## config.mk

```make
export PLATFORM = ihp-sg13g2
export DESIGN_NAME = wb_arbiter
export DESIGN_NICKNAME = d
export VERILOG_FILES = /design/src/rtl/wb_arbiter_pkg.sv /design/src/rtl/wb_fifo.sv /design/src/rtl/wb_arbiter.sv
export SDC_FILE = /design/constraint.sdc
export NUM_CORES = 1
export LEC_CHECK = 0
export ABC_AREA = 1
export BUFFER_PORTS_ARGS = -buffer_cell sg13g2_buf_4
export CORE_MARGIN = 20
export CORE_UTILIZATION = 60
export CTS_BUF_LIST = sg13g2_buf_4
export DETAILED_ROUTE_END_ITERATION = 16
export HOLD_SLACK_MARGIN = 0.03
export PLACE_DENSITY = 0.84
export SLEW_MARGIN = 5
export SYNTH_ARGS = -nofsm -noshare
export SYNTH_HDL_FRONTEND = slang
export SYNTH_HIERARCHICAL = 1
export SYNTH_SLANG_ARGS = --single-unit
```

## constraint.sdc

```tcl
create_clock -name clk -period 3.1 [get_ports clk]
set_input_delay 0.62 -clock clk [delete_from_list [all_inputs] [get_ports clk]]
set_output_delay 0.62 -clock clk [all_outputs]
set_load 0.005 [all_outputs]
```

## src/rtl/wb_arbiter_pkg.sv

```systemverilog
// wb_arbiter_pkg: shared widths and the buffered ALU result entry type for the writeback arbiter.
package wb_arbiter_pkg;
  localparam int XLEN = 32;
  localparam int REG_AW = 5;
  localparam int ENTRY_W = REG_AW + XLEN;
  typedef struct packed {
    logic [REG_AW-1:0] rd;
    logic [XLEN-1:0]   data;
  } wb_entry_t;
endpackage

```

## src/rtl/wb_fifo.sv

```systemverilog
// wb_fifo: synchronous FIFO for ALU writeback results.
//   clk, rst    : clock, asynchronous active-high reset (empties the FIFO)
//   push, din   : write request and entry; ignored while full
//   pop         : read request; ignored while empty
//   full, empty : occupancy flags from registered pointers only
//   dout        : current head entry
module wb_fifo
  import wb_arbiter_pkg::*;
#(
  parameter int DEPTH = 4,
  parameter int WIDTH = ENTRY_W
) (
  input  logic             clk,
  input  logic             rst,
  input  logic             push,
  input  logic             pop,
  input  logic [WIDTH-1:0] din,
  output logic             full,
  output logic             empty,
  output logic [WIDTH-1:0] dout
);
  localparam int AW = $clog2(DEPTH);
  logic [WIDTH-1:0] mem [DEPTH];
  // Pointers carry one extra bit so full and empty are distinguishable.
  logic [AW:0] wr_ptr, rd_ptr;
  logic do_push, do_pop;
  assign empty = wr_ptr == rd_ptr;
  assign full = (wr_ptr[AW] != rd_ptr[AW]) && (wr_ptr[AW-1:0] == rd_ptr[AW-1:0]);
  assign do_push = push && !full;
  assign do_pop = pop && !empty;
  assign dout = mem[rd_ptr[AW-1:0]];
  always_ff @(posedge clk or posedge rst)
    if (rst) begin
      wr_ptr <= '0;
      rd_ptr <= '0;
    end else begin
      if (do_push) wr_ptr <= wr_ptr + (AW+1)'(1);
      if (do_pop) rd_ptr <= rd_ptr + (AW+1)'(1);
    end
  always_ff @(posedge clk)
    if (do_push) mem[wr_ptr[AW-1:0]] <= din;
endmodule

```

## src/rtl/wb_arbiter.sv

```systemverilog
// wb_arbiter: writeback arbiter merging a buffered ALU stream and an unbuffered LSU stream
// onto the single register-file write port. LSU has priority; a starvation counter forces
// an ALU win after MAX_STALL consecutive losses.
//   clk, rst                        : clock, asynchronous active-high reset
//   alu_valid/alu_ready/alu_rd/alu_data : ALU result handshake into the FIFO
//   lsu_valid/lsu_ready/lsu_rd/lsu_data : load result handshake, granted directly
//   reg_write/rd_addr/rd_data       : registered register-file write port
//   idle                            : FIFO empty and no write in flight
module wb_arbiter
  import wb_arbiter_pkg::*;
#(
  parameter int ALU_DEPTH = 4,
  parameter int MAX_STALL = 3
) (
  input  logic              clk,
  input  logic              rst,
  input  logic              alu_valid,
  output logic              alu_ready,
  input  logic [REG_AW-1:0] alu_rd,
  input  logic [XLEN-1:0]   alu_data,
  input  logic              lsu_valid,
  output logic              lsu_ready,
  input  logic [REG_AW-1:0] lsu_rd,
  input  logic [XLEN-1:0]   lsu_data,
  output logic              reg_write,
  output logic [REG_AW-1:0] rd_addr,
  output logic [XLEN-1:0]   rd_data,
  output logic              idle
);
  localparam int SW = $clog2(MAX_STALL + 1);
  wb_entry_t head;
  logic fifo_full, fifo_empty, force_alu, lsu_win, alu_pop, win_present;
  logic [REG_AW-1:0] win_rd;
  logic [XLEN-1:0] win_data;
  logic [SW-1:0] starve_cnt;
  wb_fifo #(.DEPTH(ALU_DEPTH), .WIDTH(ENTRY_W)) u_fifo (
    .clk   (clk),
    .rst   (rst),
    .push  (alu_valid),
    .pop   (alu_pop),
    .din   ({alu_rd, alu_data}),
    .full  (fifo_full),
    .empty (fifo_empty),
    .dout  (head)
  );
  assign alu_ready = !fifo_full;
  assign force_alu = !fifo_empty && starve_cnt == SW'(MAX_STALL);
  assign lsu_ready = !force_alu;
  assign lsu_win = lsu_valid && !force_alu;
  assign alu_pop = !fifo_empty && !lsu_win;
  assign win_present = lsu_win || alu_pop;
  assign win_rd = lsu_win ? lsu_rd : head.rd;
  assign win_data = lsu_win ? lsu_data : head.data;
  assign idle = fifo_empty && !reg_write;
  always_ff @(posedge clk or posedge rst)
    if (rst) begin
      starve_cnt <= '0;
      reg_write <= 1'b0;
      rd_addr <= '0;
      rd_data <= '0;
    end else begin
      // With a nonempty FIFO and no ALU pop, the LSU necessarily won this cycle.
      starve_cnt <= (fifo_empty || alu_pop) ? '0 :
                    (starve_cnt == SW'(MAX_STALL)) ? starve_cnt : starve_cnt + SW'(1);
      reg_write <= win_present && win_rd != '0;
      if (win_present && win_rd != '0) begin
        rd_addr <= win_rd;
        rd_data <= win_data;
      end
    end
endmodule

```

## ihp-sg13g2_excerpts/config.mk

```make
# Excerpt of ihp-sg13g2/config.mk
# The design's config.mk overrides what is set with ?=.
export DONT_USE_CELLS += \
sg13g2_lgcp_1 \
sg13g2_sighold \
sg13g2_slgcp_1 \
sg13g2_dfrbp_2
export MIN_ROUTING_LAYER    ?= Metal2
export MAX_ROUTING_LAYER    ?= Metal5
```

## ihp-sg13g2_excerpts/tech.lef

```lef
# Excerpt of ihp-sg13g2/lef/sg13g2_tech.lef
LAYER Metal1
  TYPE ROUTING ;
  DIRECTION HORIZONTAL ;
  PITCH 0.42 ;
  WIDTH 0.16 ;
END Metal1
LAYER Metal2
  TYPE ROUTING ;
  DIRECTION VERTICAL ;
  PITCH 0.48 ;
  WIDTH 0.20 ;
END Metal2
LAYER Metal3
  TYPE ROUTING ;
  DIRECTION HORIZONTAL ;
  PITCH 0.42 ;
  WIDTH 0.20 ;
END Metal3
LAYER Metal4
  TYPE ROUTING ;
  DIRECTION VERTICAL ;
  PITCH 0.48 ;
  WIDTH 0.20 ;
END Metal4
LAYER Metal5
  TYPE ROUTING ;
  DIRECTION HORIZONTAL ;
  PITCH 0.42 ;
  WIDTH 0.20 ;
END Metal5
# Excerpt of ihp-sg13g2/lef/sg13g2_stdcell.lef
SITE CoreSite
  CLASS CORE ;
  SIZE 0.48 BY 3.78 ;
END CoreSite
```

## ihp-sg13g2_excerpts/setRC.tcl

```tcl
# Excerpt of ihp-sg13g2/setRC.tcl
# kohm/um and pF/um, for estimates until the routed wires are extracted.
set_layer_rc -layer Metal2 -resistance 2.53519E-03 -capacitance 1.69121E-04
set_layer_rc -layer Metal3 -resistance 1.54329E-03 -capacitance 1.82832E-04
set_layer_rc -layer Metal4 -resistance 6.31424E-04 -capacitance 1.66454E-04
set_layer_rc -layer Metal5 -resistance 6.84051E-04 -capacitance 8.57431E-05
set_wire_rc -signal -resistance 2.07259E-03 -capacitance 1.73072E-04
set_wire_rc -clock -resistance 2.48603E-03 -capacitance 1.44812E-04
```

## ihp-sg13g2_excerpts/cells.lib

```liberty
/* Parts of the Liberty data used for synthesis and timing (excerpt, values as in the source). It
   holds, for a selection of cell families, the type with the most instances after synthesis (run
   1). Some cells of the worst setup path after layout (run 1) are included. Delay tables are given
   for some arcs of that path, cut to the rows and columns near its slews and loads. Of an arc's
   conditions, only those that set its delay on the path are kept. The other tables are samples, cut
   to their first index points. Other cells, attributes and tables are omitted. */
/* ihp-sg13g2/lib/sg13g2_stdcell_typ_1p20V_25C.lib */
library (sg13g2_stdcell_typ_1p20V_25C) {
  delay_model : table_lookup;
  capacitive_load_unit (1,pf);
  leakage_power_unit : "1pW";
  time_unit : "1ns";
  voltage_unit : "1V";
  nom_temperature : 25;
  nom_voltage : 1.2;
  operating_conditions (sg13g2_stdcell_typ_1p20V_25C) {
    process : 1;
    temperature : 25;
    voltage : 1.2;
  }
  power_lut_template (POWER_7x7ds1) {
    variable_1 : input_transition_time;
    variable_2 : total_output_net_capacitance;
  }
  lu_table_template (TIMING_DELAY_7x7ds1) {
    variable_1 : input_net_transition;
    variable_2 : total_output_net_capacitance;
  }
  power_lut_template (passive_POWER_7x1ds1) {
    variable_1 : input_transition_time;
  }
  cell (sg13g2_buf_1) {
    area : 7.2576;
    cell_leakage_power : 110.317;
    pin (X) {
      direction : "output";
      function : "A";
      max_capacitance : 0.3;
      timing () {
        related_pin : "A";
        timing_sense : positive_unate;
        timing_type : combinational;
        cell_rise (TIMING_DELAY_7x7ds1) {
          index_1 ("0.0186, 0.0966, 0.174");
          index_2 ("0.001, 0.0234, 0.039, 0.0648, 0.108");
          values ( \
            "0.0497009, 0.115315, 0.158891, 0.230819, 0.350969", \
            "0.0829743, 0.149228, 0.192875, 0.26469, 0.385024", \
            "0.103788, 0.170779, 0.214343, 0.286279, 0.406452" \
          );
        }
      }
    }
    pin (A) {
      direction : "input";
      capacitance : 0.00226339;
    }
  }
  cell (sg13g2_dfrbpq_1) {
    area : 48.9888;
    cell_leakage_power : 510.516;
    pin (Q) {
      direction : "output";
      function : "IQ";
      max_capacitance : 0.3;
      timing () {
        related_pin : "CLK";
        timing_sense : non_unate;
        timing_type : rising_edge;
        cell_rise (TIMING_DELAY_7x7ds1) {
          index_1 ("0.0186, 0.0966, 0.174");
          index_2 ("0.001, 0.0234, 0.039");
          values ( \
            "0.156312, 0.221556, 0.264872", \
            "0.193883, 0.259702, 0.303134", \
            "0.219552, 0.28525, 0.328671" \
          );
        }
      }
    }
    pin (CLK) {
      direction : "input";
      capacitance : 0.00276968;
      internal_power () {
        rise_power (passive_POWER_7x1ds1) {
          index_1 ("0.0186, 0.0966, 0.174");
          values ( \
            "0.0110468, 0.0106605, 0.0106869" \
          );
        }
      }
    }
    pin (D) {
      direction : "input";
      capacitance : 0.00141962;
    }
    pin (RESET_B) {
      direction : "input";
      capacitance : 0.00508666;
    }
    ff (IQ,IQN) {
      clear : "RESET_B'";
      clocked_on : "CLK";
      next_state : "D";
    }
  }
  cell (sg13g2_inv_4) {
    area : 10.8864;
    pin (Y) {
      direction : "output";
      function : "!(A)";
      max_capacitance : 1.2;
      timing () {
        related_pin : "A";
        timing_sense : negative_unate;
        timing_type : combinational;
        cell_rise (TIMING_DELAY_7x7ds1) {
          index_1 ("0.0186, 0.0966");
          index_2 ("0.001, 0.0936");
          values ( \
            "0.01671, 0.0844096", \
            "0.031066, 0.126824" \
          );
        }
      }
    }
    pin (A) {
      direction : "input";
      capacitance : 0.0112211;
    }
  }
  cell (sg13g2_nand2_1) {
    area : 7.2576;
    cell_leakage_power : 81.2456;
    pin (Y) {
      direction : "output";
      function : "!(A*B)";
      max_capacitance : 0.3;
      internal_power () {
        related_pin : "B";
        rise_power (POWER_7x7ds1) {
          index_1 ("0.0186, 0.0966");
          index_2 ("0.001, 0.0234");
          values ( \
            "0.00191815, 0.00206323", \
            "0.00176814, 0.00192937" \
          );
        }
      }
    }
    pin (A) {
      direction : "input";
      capacitance : 0.00288593;
    }
    pin (B) {
      direction : "input";
      capacitance : 0.00297812;
    }
  }
  cell (sg13g2_nand3_1) {
    area : 9.072;
    pin (Y) {
      direction : "output";
      function : "!(A*B*C)";
      max_capacitance : 0.3;
      timing () {
        related_pin : "A";
        timing_sense : negative_unate;
        timing_type : combinational;
        cell_rise (TIMING_DELAY_7x7ds1) {
          index_1 ("0.0186, 0.0966, 0.174");
          index_2 ("0.001, 0.0234");
          values ( \
            "0.0256186, 0.0893872", \
            "0.0492942, 0.132368", \
            "0.0610425, 0.166523" \
          );
        }
      }
    }
    pin (A) {
      direction : "input";
      capacitance : 0.00287977;
    }
    pin (B) {
      direction : "input";
      capacitance : 0.00300949;
    }
    pin (C) {
      direction : "input";
      capacitance : 0.00297917;
    }
  }
  cell (sg13g2_nor2_1) {
    area : 7.2576;
    cell_leakage_power : 82.9235;
    pin (Y) {
      direction : "output";
      function : "!(A+B)";
      max_capacitance : 0.3;
    }
    pin (A) {
      direction : "input";
      capacitance : 0.00304068;
    }
    pin (B) {
      direction : "input";
      capacitance : 0.00291906;
    }
  }
  cell (sg13g2_o21ai_1) {
    area : 9.072;
    cell_leakage_power : 126.64;
    pin (Y) {
      direction : "output";
      function : "!((A1+A2)*B1)";
      max_capacitance : 0.3;
    }
    pin (A1) {
      direction : "input";
      capacitance : 0.00337155;
    }
    pin (A2) {
      direction : "input";
      capacitance : 0.0033406;
    }
    pin (B1) {
      direction : "input";
      capacitance : 0.00320963;
    }
  }
  cell (sg13g2_xor2_1) {
    area : 14.5152;
    pin (X) {
      direction : "output";
      function : "(A^B)";
      max_capacitance : 0.3;
      timing () {
        related_pin : "B";
        timing_sense : positive_unate;
        timing_type : combinational;
        when : "!A";
        cell_rise (TIMING_DELAY_7x7ds1) {
          index_1 ("0.0186, 0.0966");
          index_2 ("0.001, 0.0234, 0.039");
          values ( \
            "0.0748588, 0.203347, 0.292217", \
            "0.106176, 0.236836, 0.326459" \
          );
        }
      }
    }
    pin (A) {
      direction : "input";
      capacitance : 0.00574527;
    }
    pin (B) {
      direction : "input";
      capacitance : 0.00513561;
    }
  }
}
```

---- Cells and area after synthesis (run 1), for the excerpt's cell types ----
cells by type
  cell              count  area of all instances (um^2)
  nand2_1           266    1930.5
  dfrbpq_1          194    9503.8
  o21ai_1           80     725.8
  buf_1             47     341.1
  nand3_1           46     417.3
  nor2_1            46     333.8
  xor2_1            3      43.5
  inv_4             1      10.9
  other types (15)  428    5423.7
  all cells         1111   18730.5

---- Slew, load and delay along the final worst setup path (run 1) ----
Extracted parasitics: loads include the wires, and delays are computed at the effective capacitance, not at the whole load.
start of the path
  path kind ............................... register -> register
  launch clock arrival .................... 0.3942 ns
arc by arc
  cell      timing arc  edges       wire delay to the input (ns)  input transition (ns)  fanout  output load (pF)  cell delay (ns)
  dfrbpq_1  CLK->Q      rise->rise  0.0000                        0.0438                 3       0.0180            0.2179
  xor2_1    B->X        rise->rise  0.0001                        0.0807                 2       0.0090            0.1461
  inv_1     A->Y        rise->fall  0.0001                        0.1008                 1       0.0035            0.0490
  nand3_1   A->Y        fall->rise  0.0000                        0.0320                 2       0.0135            0.0671
  inv_1     A->Y        rise->fall  0.0002                        0.0785                 3       0.0220            0.1026
  inv_4     A->Y        fall->rise  0.0003                        0.0874                 3       0.0131            0.0414
  nand3_1   A->Y        rise->fall  0.0001                        0.0322                 5       0.0269            0.2075
  nand2_2   A->Y        fall->rise  0.0002                        0.2368                 8       0.0319            0.1408
  buf_1     A->X        rise->rise  0.0006                        0.1184                 8       0.0438            0.2121
  nand2b_1  B->Y        rise->fall  0.0003                        0.1836                 2       0.0081            0.1161
  nand2_1   A->Y        fall->rise  0.0001                        0.0756                 1       0.0045            0.0506
  nand2_1   A->Y        rise->fall  0.0000                        0.0466                 1       0.0036            0.0501
  nor2b_1   A->Y        fall->rise  0.0000                        0.0371                 1       0.0038            0.0577
  nand2_1   A->Y        rise->fall  0.0000                        0.0520                 7       0.0271            0.1571
  nand2_2   A->Y        fall->rise  0.0003                        0.1615                 7       0.0280            0.1117
  buf_1     A->X        rise->rise  0.0002                        0.0919                 6       0.0217            0.1421
  buf_1     A->X        rise->rise  0.0002                        0.0961                 8       0.0318            0.1724
  nand2_1   A->Y        rise->fall  0.0001                        0.1355                 1       0.0094            0.1059
  nand2_1   A->Y        fall->rise  0.0001                        0.0816                 1       0.0029            0.0466
end of the path
  arrival ................................. 2.5920 ns
  required time ........................... 3.3724 ns
  slack ................................... 0.7804 ns

==> impl_metrics.json, run 1 <==
{
  "wire_per_inst_um": 25.6,
  "final_cell_area_um2": 21700,
  "drcViolationCount": 0,
  "nets": 1544,
  "regToRegEndpoint": "rd_data[27]",
  "wl_um": 37500,
  "combPwrFrac": 0.341,
  "worst_pin_slew_ns": 0.423,
  "required_ns": 3.37,
  "coreArea_um2": 30600,
  "postCtsSetupRepairBufs": 0,
  "ys_ff_latch": 194,
  "yosys_warnings": 4,
  "cpMaxStageDelayCell": "dfrbpq_1",
  "p_leak_nw": 682,
  "cp.depth": 18,
  "fp.dieH_um": 217,
  "dieWidth_um": 217,
  "layout_common_cells": "nand2_1 (266), dfrbpq_1 (194), buf_4 (167)",
  "layout_min_cycle_time_ns": 2.32,
  "worstSetupStartpoint": "u_fifo/wr_ptr[2]",
  "slew_violations": 0,
  "setup_tns_ns": 0,
  "dieArea_um2": 47000,
  "netlist_instances": 1111,
  "grt_max_degree": 17,
  "fillCellCount": 1464,
  "hold_viol_final": 0,
  "p_sw_mw": 3.11,
  "seq_power_share": 0.545,
  "ant_nets": 0,
  "slowest_delay_ns": 0.22,
  "clock.fmax_mhz": 431,
  "drt_pass1_iterations": 6,
  "crit_top_cell": "nand2_1",
  "drv_fanout": 1,
  "detail_route.iter0.violations": 510,
  "portBuffers": 118,
  "grt.total_usage": 0.105,
  "synth_cell_types": 23,
  "cts_root_buffer": "buf_4",
  "gp_congestion": 0.577,
  "taps": 0,
  "slew_headroom": 0.831,
  "regToRegSetupSlack_ns": 0.78,
  "vias": 8733,
  "cts_resized": 0,
  "grt_pass1_vias": 8758,
  "irDropWorstVdd_mv": 10.3,
  "diodes": 0,
  "antenna_found_initial": 0,
  "finish.utilization": 0.708,
  "synth.cell_area_um2": 18700,
  "clk_latency_ns": 0.40,
  "switching_share": 0.307,
  "fin_hold_ws_ns": 0.286,
  "endpoint_kind": "register",
  "avgSynthCellArea_um2": 16.9,
  "initial_core_util": 0.612,
  "fin_skew_ns": 0.0139,
  "postCtsHoldBufs": 0,
  "place_area_um2": 21000,
  "post-route-period-util": 0.748,
  "clk_pin_slew_ns": 0.04,
  "failed_checks": "fanout limit",
  "final_common_cell": "nand2_1",
  "drive_above_1_share": 0.200,
  "htree_levels": 5,
  "post_drt_via_cell_ratio": 5.96,
  "hp-class": "reg2reg",
  "total_power_mw": 10.1,
  "rsz0062_at_grt": "no",
  "clock_power_share": 0.115,
  "cp.arrival_ns": 2.59,
  "cts_buffers": 49,
  "critPathBufInv": 6,
  "gr-total-overflow": 0,
  "path_max_fanout": 8,
  "endpoint": "rd_data[27]",
  "clock-sinks": 194,
  "ys_seq_area_frac": 0.507,
  "cp-start-kind": "register",
  "r2r-start": "u_fifo/wr_ptr[2]",
  "grt_pass1_wl_um": 58300,
  "ioPinCount": 119,
  "dp_hpwl_um": 29500,
  "crit_family": "simple AND/OR/NAND/NOR gates",
  "status": "finished with violations",
  "p_per_area_nw_per_um2": 467,
  "clk_path_buf_depth": 3,
  "crit_type": "reg2reg",
  "cts_tree": "built",
  "row_count": 46,
  "p_int_mw": 7.02,
  "rr_worst_depth": 18,
  "finalSetupViolCount": 0,
  "maxCapViolCount": 0,
  "worstPathCellList": "xor2_1 > inv_1 > nand3_1 > inv_1 > inv_4 > nand3_1 > nand2_2 > buf_1 > nand2b_1 > nand2_1 > nand2_1 > nor2b_1 > nand2_1 > nand2_2 > buf_1 > buf_1 > nand2_1 > nand2_1",
  "syn_to_final_growth_pct": 15.8
}
routing by layer:
| metal | wire length [µm] | GRT usage | vias up |
|---|---|---|---|
| Metal5 | 24 | 0 | - |
| Metal4 | 1360 | 0.000187 | 6 |
| Metal3 | 17600 | 0.176 | 276 |
| Metal1 | - | - | 4525 |
| Metal2 | 18500 | 0.253 | 3926 |
synthesized netlist by cell type, drive strengths merged:
cell    count  share of area
nand2     389           0.17
dfrbpq    194           0.51
nand4     148          0.086
buf       103          0.084
o21ai      80          0.039
nand3      46          0.022
nor2       46          0.018
a22oi      37          0.021
mux2       32          0.031
inv        20         0.0061
xnor2       5         0.0039
nand2b      3         0.0015
nor2b       3         0.0016
xor2        3         0.0023
nand3b      1        0.00068
tiehi       1        0.00039
registers in the layout, indices dropped and copies added, names as in the netlist:
| signal | flops |
|---|---|
| u_fifo/mem | 148 |
| rd_data | 32 |
| rd_addr | 5 |
| u_fifo/rd_ptr | 3 |
| u_fifo/wr_ptr | 3 |
| starve_cnt | 2 |
| reg_write | 1 |
cells by family after synthesis:
| kind of cell | count (synthesis) | synth area share |
|---|---|---|
| other | 1 | 0.000387 |
| muxes | 32 | 0.0310 |
| AOI/OAI and AO/OA | 117 | 0.0602 |
| buffers and inverters | 123 | 0.0904 |
| xor gates and xnor gates | 8 | 0.00620 |
| DFF | 194 | 0.507 |
| and+or+nand+nor | 636 | 0.304 |
area by class of cell:
cell class | count | area, µm² | share of cell area
Clock buffer | 49 | 711 | 0.0328
Clock inverter | 2 | 10.9 | 0.000502
Inverter | 20 | 114 | 0.00527
Multi-Input combinational cell | 793 | 7530 | 0.347
Sequential cell | 194 | 9500 | 0.438
Tie cell | 148 | 1070 | 0.0495
Timing Repair Buffer | 260 | 2750 | 0.127
stage by stage:
stage / setup slack [ns] / cells
5_1_grt: 0.570 / 1466
4_1_cts: 0.826 / 1466
3_5_place_dp: 0.896 / 1415
2_1_floorplan: 1.53 / 1258
6_report: 0.780 / 1466
3_3_place_gp: 1.03 / 1415
power by group through the flow:
stage	Clock [mW]	Combinational, mW	Sequential (mW)
detailed placement	0	3.42	5.55
floorplan	0	2.64	5.42
CTS	1.17	3.44	5.51
finish	1.16	3.45	5.52
global route	1.27	3.85	5.59
global placement	0	3.32	5.51
worst min-delay path by stage:
| stage | end | start | slack (ns) | cells after the start |
|---|---|---|---|---|
| final | starve_cnt[0] | starve_cnt[0] | 0.29 | 1 |
| after global routing | u_fifo/mem[0][12] | u_fifo/mem[0][12] | 0.30 | 2 |
| after CTS | starve_cnt[0] | starve_cnt[0] | 0.28 | 1 |
| after detailed placement | starve_cnt[0] | starve_cnt[0] | 0.27 | 1 |
| after global placement | starve_cnt[0] | starve_cnt[0] | 0.26 | 1 |
| after floorplan | starve_cnt[0] | starve_cnt[0] | 0.24 | 1 |
(Power assumes the default switching activity.)
==> run 2: changes to the inputs <==
CORE_UTILIZATION = 54   (was 60)
PLACE_DENSITY = 0.79   (was 0.84)
clock period = 1.95 ns   (was 3.1 ns; I/O delays follow)
==> run 2 against run 1 <==
Effect of this change: the run still ends with fanout limit unresolved; sequential power is 59% higher; design area increased by 0.73%; clock skew grew 0.00054 ns; hold slack got worse by 0.11 ns; maximum frequency increased by 26%; register-to-register slack lost 0.66 ns; routed wire length rose by 0.74%; count of clock-buffer cells in the layout is the same; non-clock buffer count grew 18; core utilization is 6.0 points lower; die area is 9.0% higher; power increased by 59%; critical path type unchanged; critical endpoint is now rd_data[0]; largest power group unchanged; highest routed layer unchanged.
==> impl_metrics.json, run 2 (synthesis gave the netlist of run 1 again) <==
{
  "status": "finished with violations",
  "failed_checks": "fanout limit",
  "gp_congestion": 0.532,
  "initial_core_util": 0.556,
  "p_leak_nw": 862,
  "fp.dieH_um": 226,
  "clk_path_buf_depth": 3,
  "grt.total_usage": 0.0982,
  "gr-total-overflow": 0,
  "maxCapViolCount": 0,
  "detail_route.iter0.violations": 465,
  "finalNonFillerCells": 1484,
  "crit_type": "reg2reg",
  "dieArea_um2": 51200,
  "p_per_area_nw_per_um2": 739,
  "taps": 0,
  "fin_skew_ns": 0.0144,
  "slew_headroom": 0.827,
  "cts_root_buffer": "buf_4",
  "irDropWorstVdd_mv": 46.6,
  "worst_pin_slew_ns": 0.433,
  "layout_min_cycle_time_ns": 1.83,
  "antenna_found_initial": 0,
  "ant_nets": 0,
  "hp-class": "in2reg",
  "diodes": 0,
  "htree_levels": 5,
  "wl_um": 37800,
  "clk_pin_slew_ns": 0.05,
  "endpoint_kind": "register",
  "vias": 8698,
  "path_max_fanout": 8,
  "drt_pass1_iterations": 5,
  "fin_hold_ws_ns": 0.175,
  "nets": 1562,
  "portBuffers": 118,
  "drv_fanout": 1,
  "drive_above_1_share": 0.206,
  "layout_common_cells": "nand2_1 (266), dfrbpq_1 (194), buf_4 (168)",
  "dr_wl_metal3_um": 17500,
  "cts_tree": "built",
  "cts_buffers": 49,
  "post_drt_via_cell_ratio": 5.86,
  "grt_pass1_wl_um": 59200,
  "required_ns": 2.22,
  "cp-start-kind": "register",
  "dieWidth_um": 226,
  "clock.fmax_mhz": 545,
  "slew_violations": 0,
  "finish.utilization": 0.648,
  "drcViolationCount": 0,
  "dp.cells": 1430,
  "ioPinCount": 119,
  "wl_metal4_um": 1080,
  "wire_per_inst_um": 25.4,
  "post-route-period-util": 0.941,
  "metal2Wirelength_um": 19100,
  "cp.arrival_ns": 2.11,
  "grt_max_degree": 17,
  "finalSetupViolCount": 0,
  "clock-sinks": 194,
  "row_count": 48,
  "coreArea_um2": 33700,
  "final_common_cell": "nand2_1",
  "fillCellCount": 1715,
  "hold_viol_final": 0,
  "dp_hpwl_um": 30200,
  "syn_to_final_growth_pct": 16.6,
  "grt_pass1_vias": 8914,
  "largest_reg_flops": 148,
  "clk_latency_ns": 0.40
}
run 2: cell types whose count changed in the layout (fill, tap and decap cells not counted):
cell	change
buf_4	+1
inv_1	-1
buf_2	+10
buf_1	+7
inv_2	+1
run 2: final cells by class:
class | count | area [µm²] | area share
Multi-Input combinational cell | 793 | 7530 | 0.345
Clock inverter | 2 | 10.9 | 0.000498
Timing Repair Buffer | 278 | 2900 | 0.133
Clock buffer | 49 | 711 | 0.0326
Inverter | 20 | 116 | 0.00532
Tie cell | 148 | 1070 | 0.0492
Sequential cell | 194 | 9500 | 0.435
run 2: path summary, 6_finish.rpt:
check                                  from                end  slack, ns  depth (start not counted)
max                        u_fifo/wr_ptr[2]         rd_data[0]       0.12                         16
min                            alu_data[14]  u_fifo/mem[1][14]       0.18                          3
max reg2reg                u_fifo/wr_ptr[2]         rd_data[0]       0.12                         16
min reg2reg                   starve_cnt[0]      starve_cnt[0]       0.28                          1
max in group asynchronous               rst        rd_data[12]       1.19                          4
min in group asynchronous               rst   u_fifo/wr_ptr[2]       0.34                          2
run 2: per-layer routing:
metal,track usage,vias to the layer above,share of wire
Metal1,-,4560,-
Metal2,0.238,3925,0.51
Metal3,0.162,207,0.46
Metal4,0.000685,6,0.029
Metal5,0,-,0.00090
run 2: report_power, final:
part / switching, mW / internal, mW
Clock: 0.931 / 0.923
Combinational: 3.25 / 2.29
Sequential: 0.769 / 7.99
run 2: what timing repair did:
item	CTS	global route
setup buffers	0	3
resized for setup	0	6
setup endpoints to repair	0	36
hold endpoints to repair	0	0
hold buffers	0	0
run 2: critical path: stages (launching register included):
cell      delay [ns]
dfrbpq_1        0.22
xor2_1          0.15
inv_1           0.05
nand3_1         0.08
inv_2           0.07
inv_4           0.03
nand3_1         0.15
nand2_2         0.11
buf_1           0.11
nand2b_1        0.07
nand2_1         0.06
nor2b_1         0.11
nand2_1         0.09
nand2_2         0.12
buf_1           0.18
nand2_1         0.07
nand2_1         0.04
run 2: stage by stage:
step | TNS [ns] | total power [mW] | setup slack (ns) | cell area (µm²)
final | 0 | 16.2 | 0.116 | 21800
after global routing | -0.195 | 17.1 | -0.0299 | 21800
after CTS | 0 | 16.1 | 0.0121 | 21800
after detailed placement | 0 | 14.3 | 0.0204 | 21100
after global placement | 0 | 14.0 | 0.143 | 21100
after floorplan | 0 | 12.8 | 0.384 | 19800
==> run 3: changes to the inputs <==
CORE_UTILIZATION = 60   (was 54)
PLACE_DENSITY = 0.84   (was 0.79)
REMOVE_ABC_BUFFERS = 1   (was default)
clock period = 2.12 ns   (was 1.95 ns; I/O delays follow)
==> run 3 against run 2 <==
Effect of this change: die area is 8.3% lower; the flow still finishes with violations (fanout limit); clock skew down 0.0014 ns; critical path depth down 1; global-route usage grew 1.3 points; combinational power decreased by 7.2%; sequential cell count did not move; via count up 3.9%; highest routed layer unchanged; critical path type unchanged.
==> impl_metrics.json, run 3 (synthesis gave the netlist of run 1 again) <==
{
  "worst_pin_slew_ns": 0.514,
  "maxCapViolCount": 0,
  "postCtsHoldBufs": 0,
  "final_common_cell": "nand2_1",
  "grt_pass1_wl_um": 61600,
  "p_per_area_nw_per_um2": 683,
  "hp-class": "in2reg",
  "slowest_delay_ns": 0.26,
  "diodes": 0,
  "fin_skew_ns": 0.0130,
  "status": "finished with violations",
  "fillCellCount": 1494,
  "drcViolationCount": 0,
  "vias": 9035,
  "cts_buffers": 49,
  "place_area_um2": 21100,
  "gr-total-overflow": 0,
  "row_count": 46,
  "cpMaxStageDelayCell": "dfrbpq_1",
  "ioPinCount": 119,
  "wire_per_inst_um": 26.9,
  "cts_tree": "built",
  "clock.fmax_mhz": 516,
  "finalNonFillerCells": 1483,
  "nets": 1561,
  "dp.cells": 1431,
  "hold_viol_final": 0,
  "cts_root_buffer": "buf_4",
  "ant_nets": 0,
  "critPathBufInv": 6,
  "initial_core_util": 0.612,
  "grt_pass1_vias": 8900,
  "p_leak_nw": 664,
  "regToRegSetupSlack_ns": 0.18,
  "finalSetupViolCount": 0,
  "taps": 0,
  "slew_headroom": 0.795,
  "layout_min_cycle_time_ns": 1.94,
  "endpoint_kind": "register",
  "path_max_fanout": 8,
  "fp.dieH_um": 217,
  "dieArea_um2": 47000,
  "htree_levels": 5,
  "largest_reg_flops": 148,
  "crit_type": "reg2reg",
  "final_cell_area_um2": 21900,
  "grt.total_usage": 0.111,
  "clk_latency_ns": 0.40,
  "post_drt_via_cell_ratio": 6.09,
  "dieWidth_um": 217,
  "grt_max_degree": 17,
  "irDropWorstVdd_mv": 23.2,
  "layout_common_cells": "nand2_1 (266), dfrbpq_1 (194), buf_4 (167)",
  "drt_pass1_iterations": 5,
  "antenna_found_initial": 0,
  "rsz0062_at_grt": "no",
  "cp-start-kind": "register",
  "clock-sinks": 194,
  "detail_route.iter0.violations": 613,
  "clk_path_buf_depth": 3,
  "post-route-period-util": 0.914,
  "worstPathCellList": "xnor2_1 > nand3_1 > inv_1 > inv_4 > nand3_1 > nand2_2 > buf_2 > o21ai_1 > nor2_1 > nand2_1 > buf_2 > buf_2 > buf_2 > nand3_1 > nand2_1",
  "drv_fanout": 1,
  "clk_pin_slew_ns": 0.05,
  "coreArea_um2": 30600,
  "wl_um": 39900,
  "crit_top_cell": "buf_2",
  "syn_to_final_growth_pct": 16.7,
  "cp.arrival_ns": 2.22,
  "crit_family": "buffers and inverters",
  "gp_congestion": 0.539,
  "required_ns": 2.41,
  "portBuffers": 118,
  "dp_hpwl_um": 31000,
  "slew_violations": 0,
  "drive_above_1_share": 0.210,
  "failed_checks": "fanout limit"
}
[run 3: cell types whose count changed in the layout (fill, tap and decap cells not counted), sizes merged]
cell  delta
buf      -1
[run 3: where the power goes]
part / internal (mW) / switching [mW]
clock: 0.850 / 0.868
sequential: 7.35 / 0.727
combinational: 2.13 / 3.02
total: 10.3 / 4.61
[run 3: repair_timing]
action                                  CTS  global route
setup buffers                             0             1
endpoints found under the setup margin    0            10
gates resized for setup                   0             4
[run 3: worst register-to-register path: stages, from the launching register on]
cell and delay, ns:
dfrbpq_1 0.26, xnor2_1 0.14, nand3_1 0.12, inv_1 0.11
inv_4 0.05, nand3_1 0.09, nand2_2 0.08, buf_2 0.12
o21ai_1 0.13, nor2_1 0.06, nand2_1 0.07, buf_2 0.13
buf_2 0.14, buf_2 0.16, nand3_1 0.12, nand2_1 0.06
[run 3: per-layer routing]
metal | track usage | vias up | wire [µm] | part of all wire
Metal1 | - | 4559 | - | -
Metal2 | 0.281 | 4097 | 20200 | 0.51
Metal3 | 0.175 | 368 | 17500 | 0.44
Metal4 | 0.000934 | 11 | 2130 | 0.053
Metal5 | 0 | - | 70 | 0.0018
[run 3: layout make-up]
cell class / count / area [µm²] / share of cell area
multi-input cells: 793 / 7530 / 0.344
flip-flops and latches: 194 / 9500 / 0.435
tie cells: 148 / 1070 / 0.0491
clock inverters: 2 / 10.9 / 0.000498
inverters: 20 / 114 / 0.00523
repair buffers: 277 / 2920 / 0.133
clock buffers: 49 / 711 / 0.0325
[run 3: path summary, 6_finish.rpt]
kind | from | end | cells past startpoint
setup / recovery | u_fifo/wr_ptr[0] | rd_data[26] | 15
hold / removal | alu_data[23] | u_fifo/mem[2][23] | 3
setup reg to reg | u_fifo/wr_ptr[0] | rd_data[26] | 15
hold reg to reg | starve_cnt[0] | starve_cnt[0] | 1
max in group asynchronous | rst | rd_data[21] | 4
min in group asynchronous | rst | u_fifo/wr_ptr[1] | 2
[run 3: metrics by stage]
stage / hold slack, ns / TNS (ns) / utilization / total power, mW / setup WS [ns]
floorplan: 0.245 / -590.03 / - / 11.0 / -3.72
global placement: 0.260 / 0 / 0.690 / 13.0 / 0.255
detailed placement: 0.270 / 0 / 0.690 / 13.2 / 0.106
CTS: 0.187 / 0 / 0.713 / 14.9 / 0.0863
global route: 0.166 / 0 / 0.714 / 15.7 / 0.0149
finish: 0.206 / 0 / 0.714 / 14.9 / 0.183
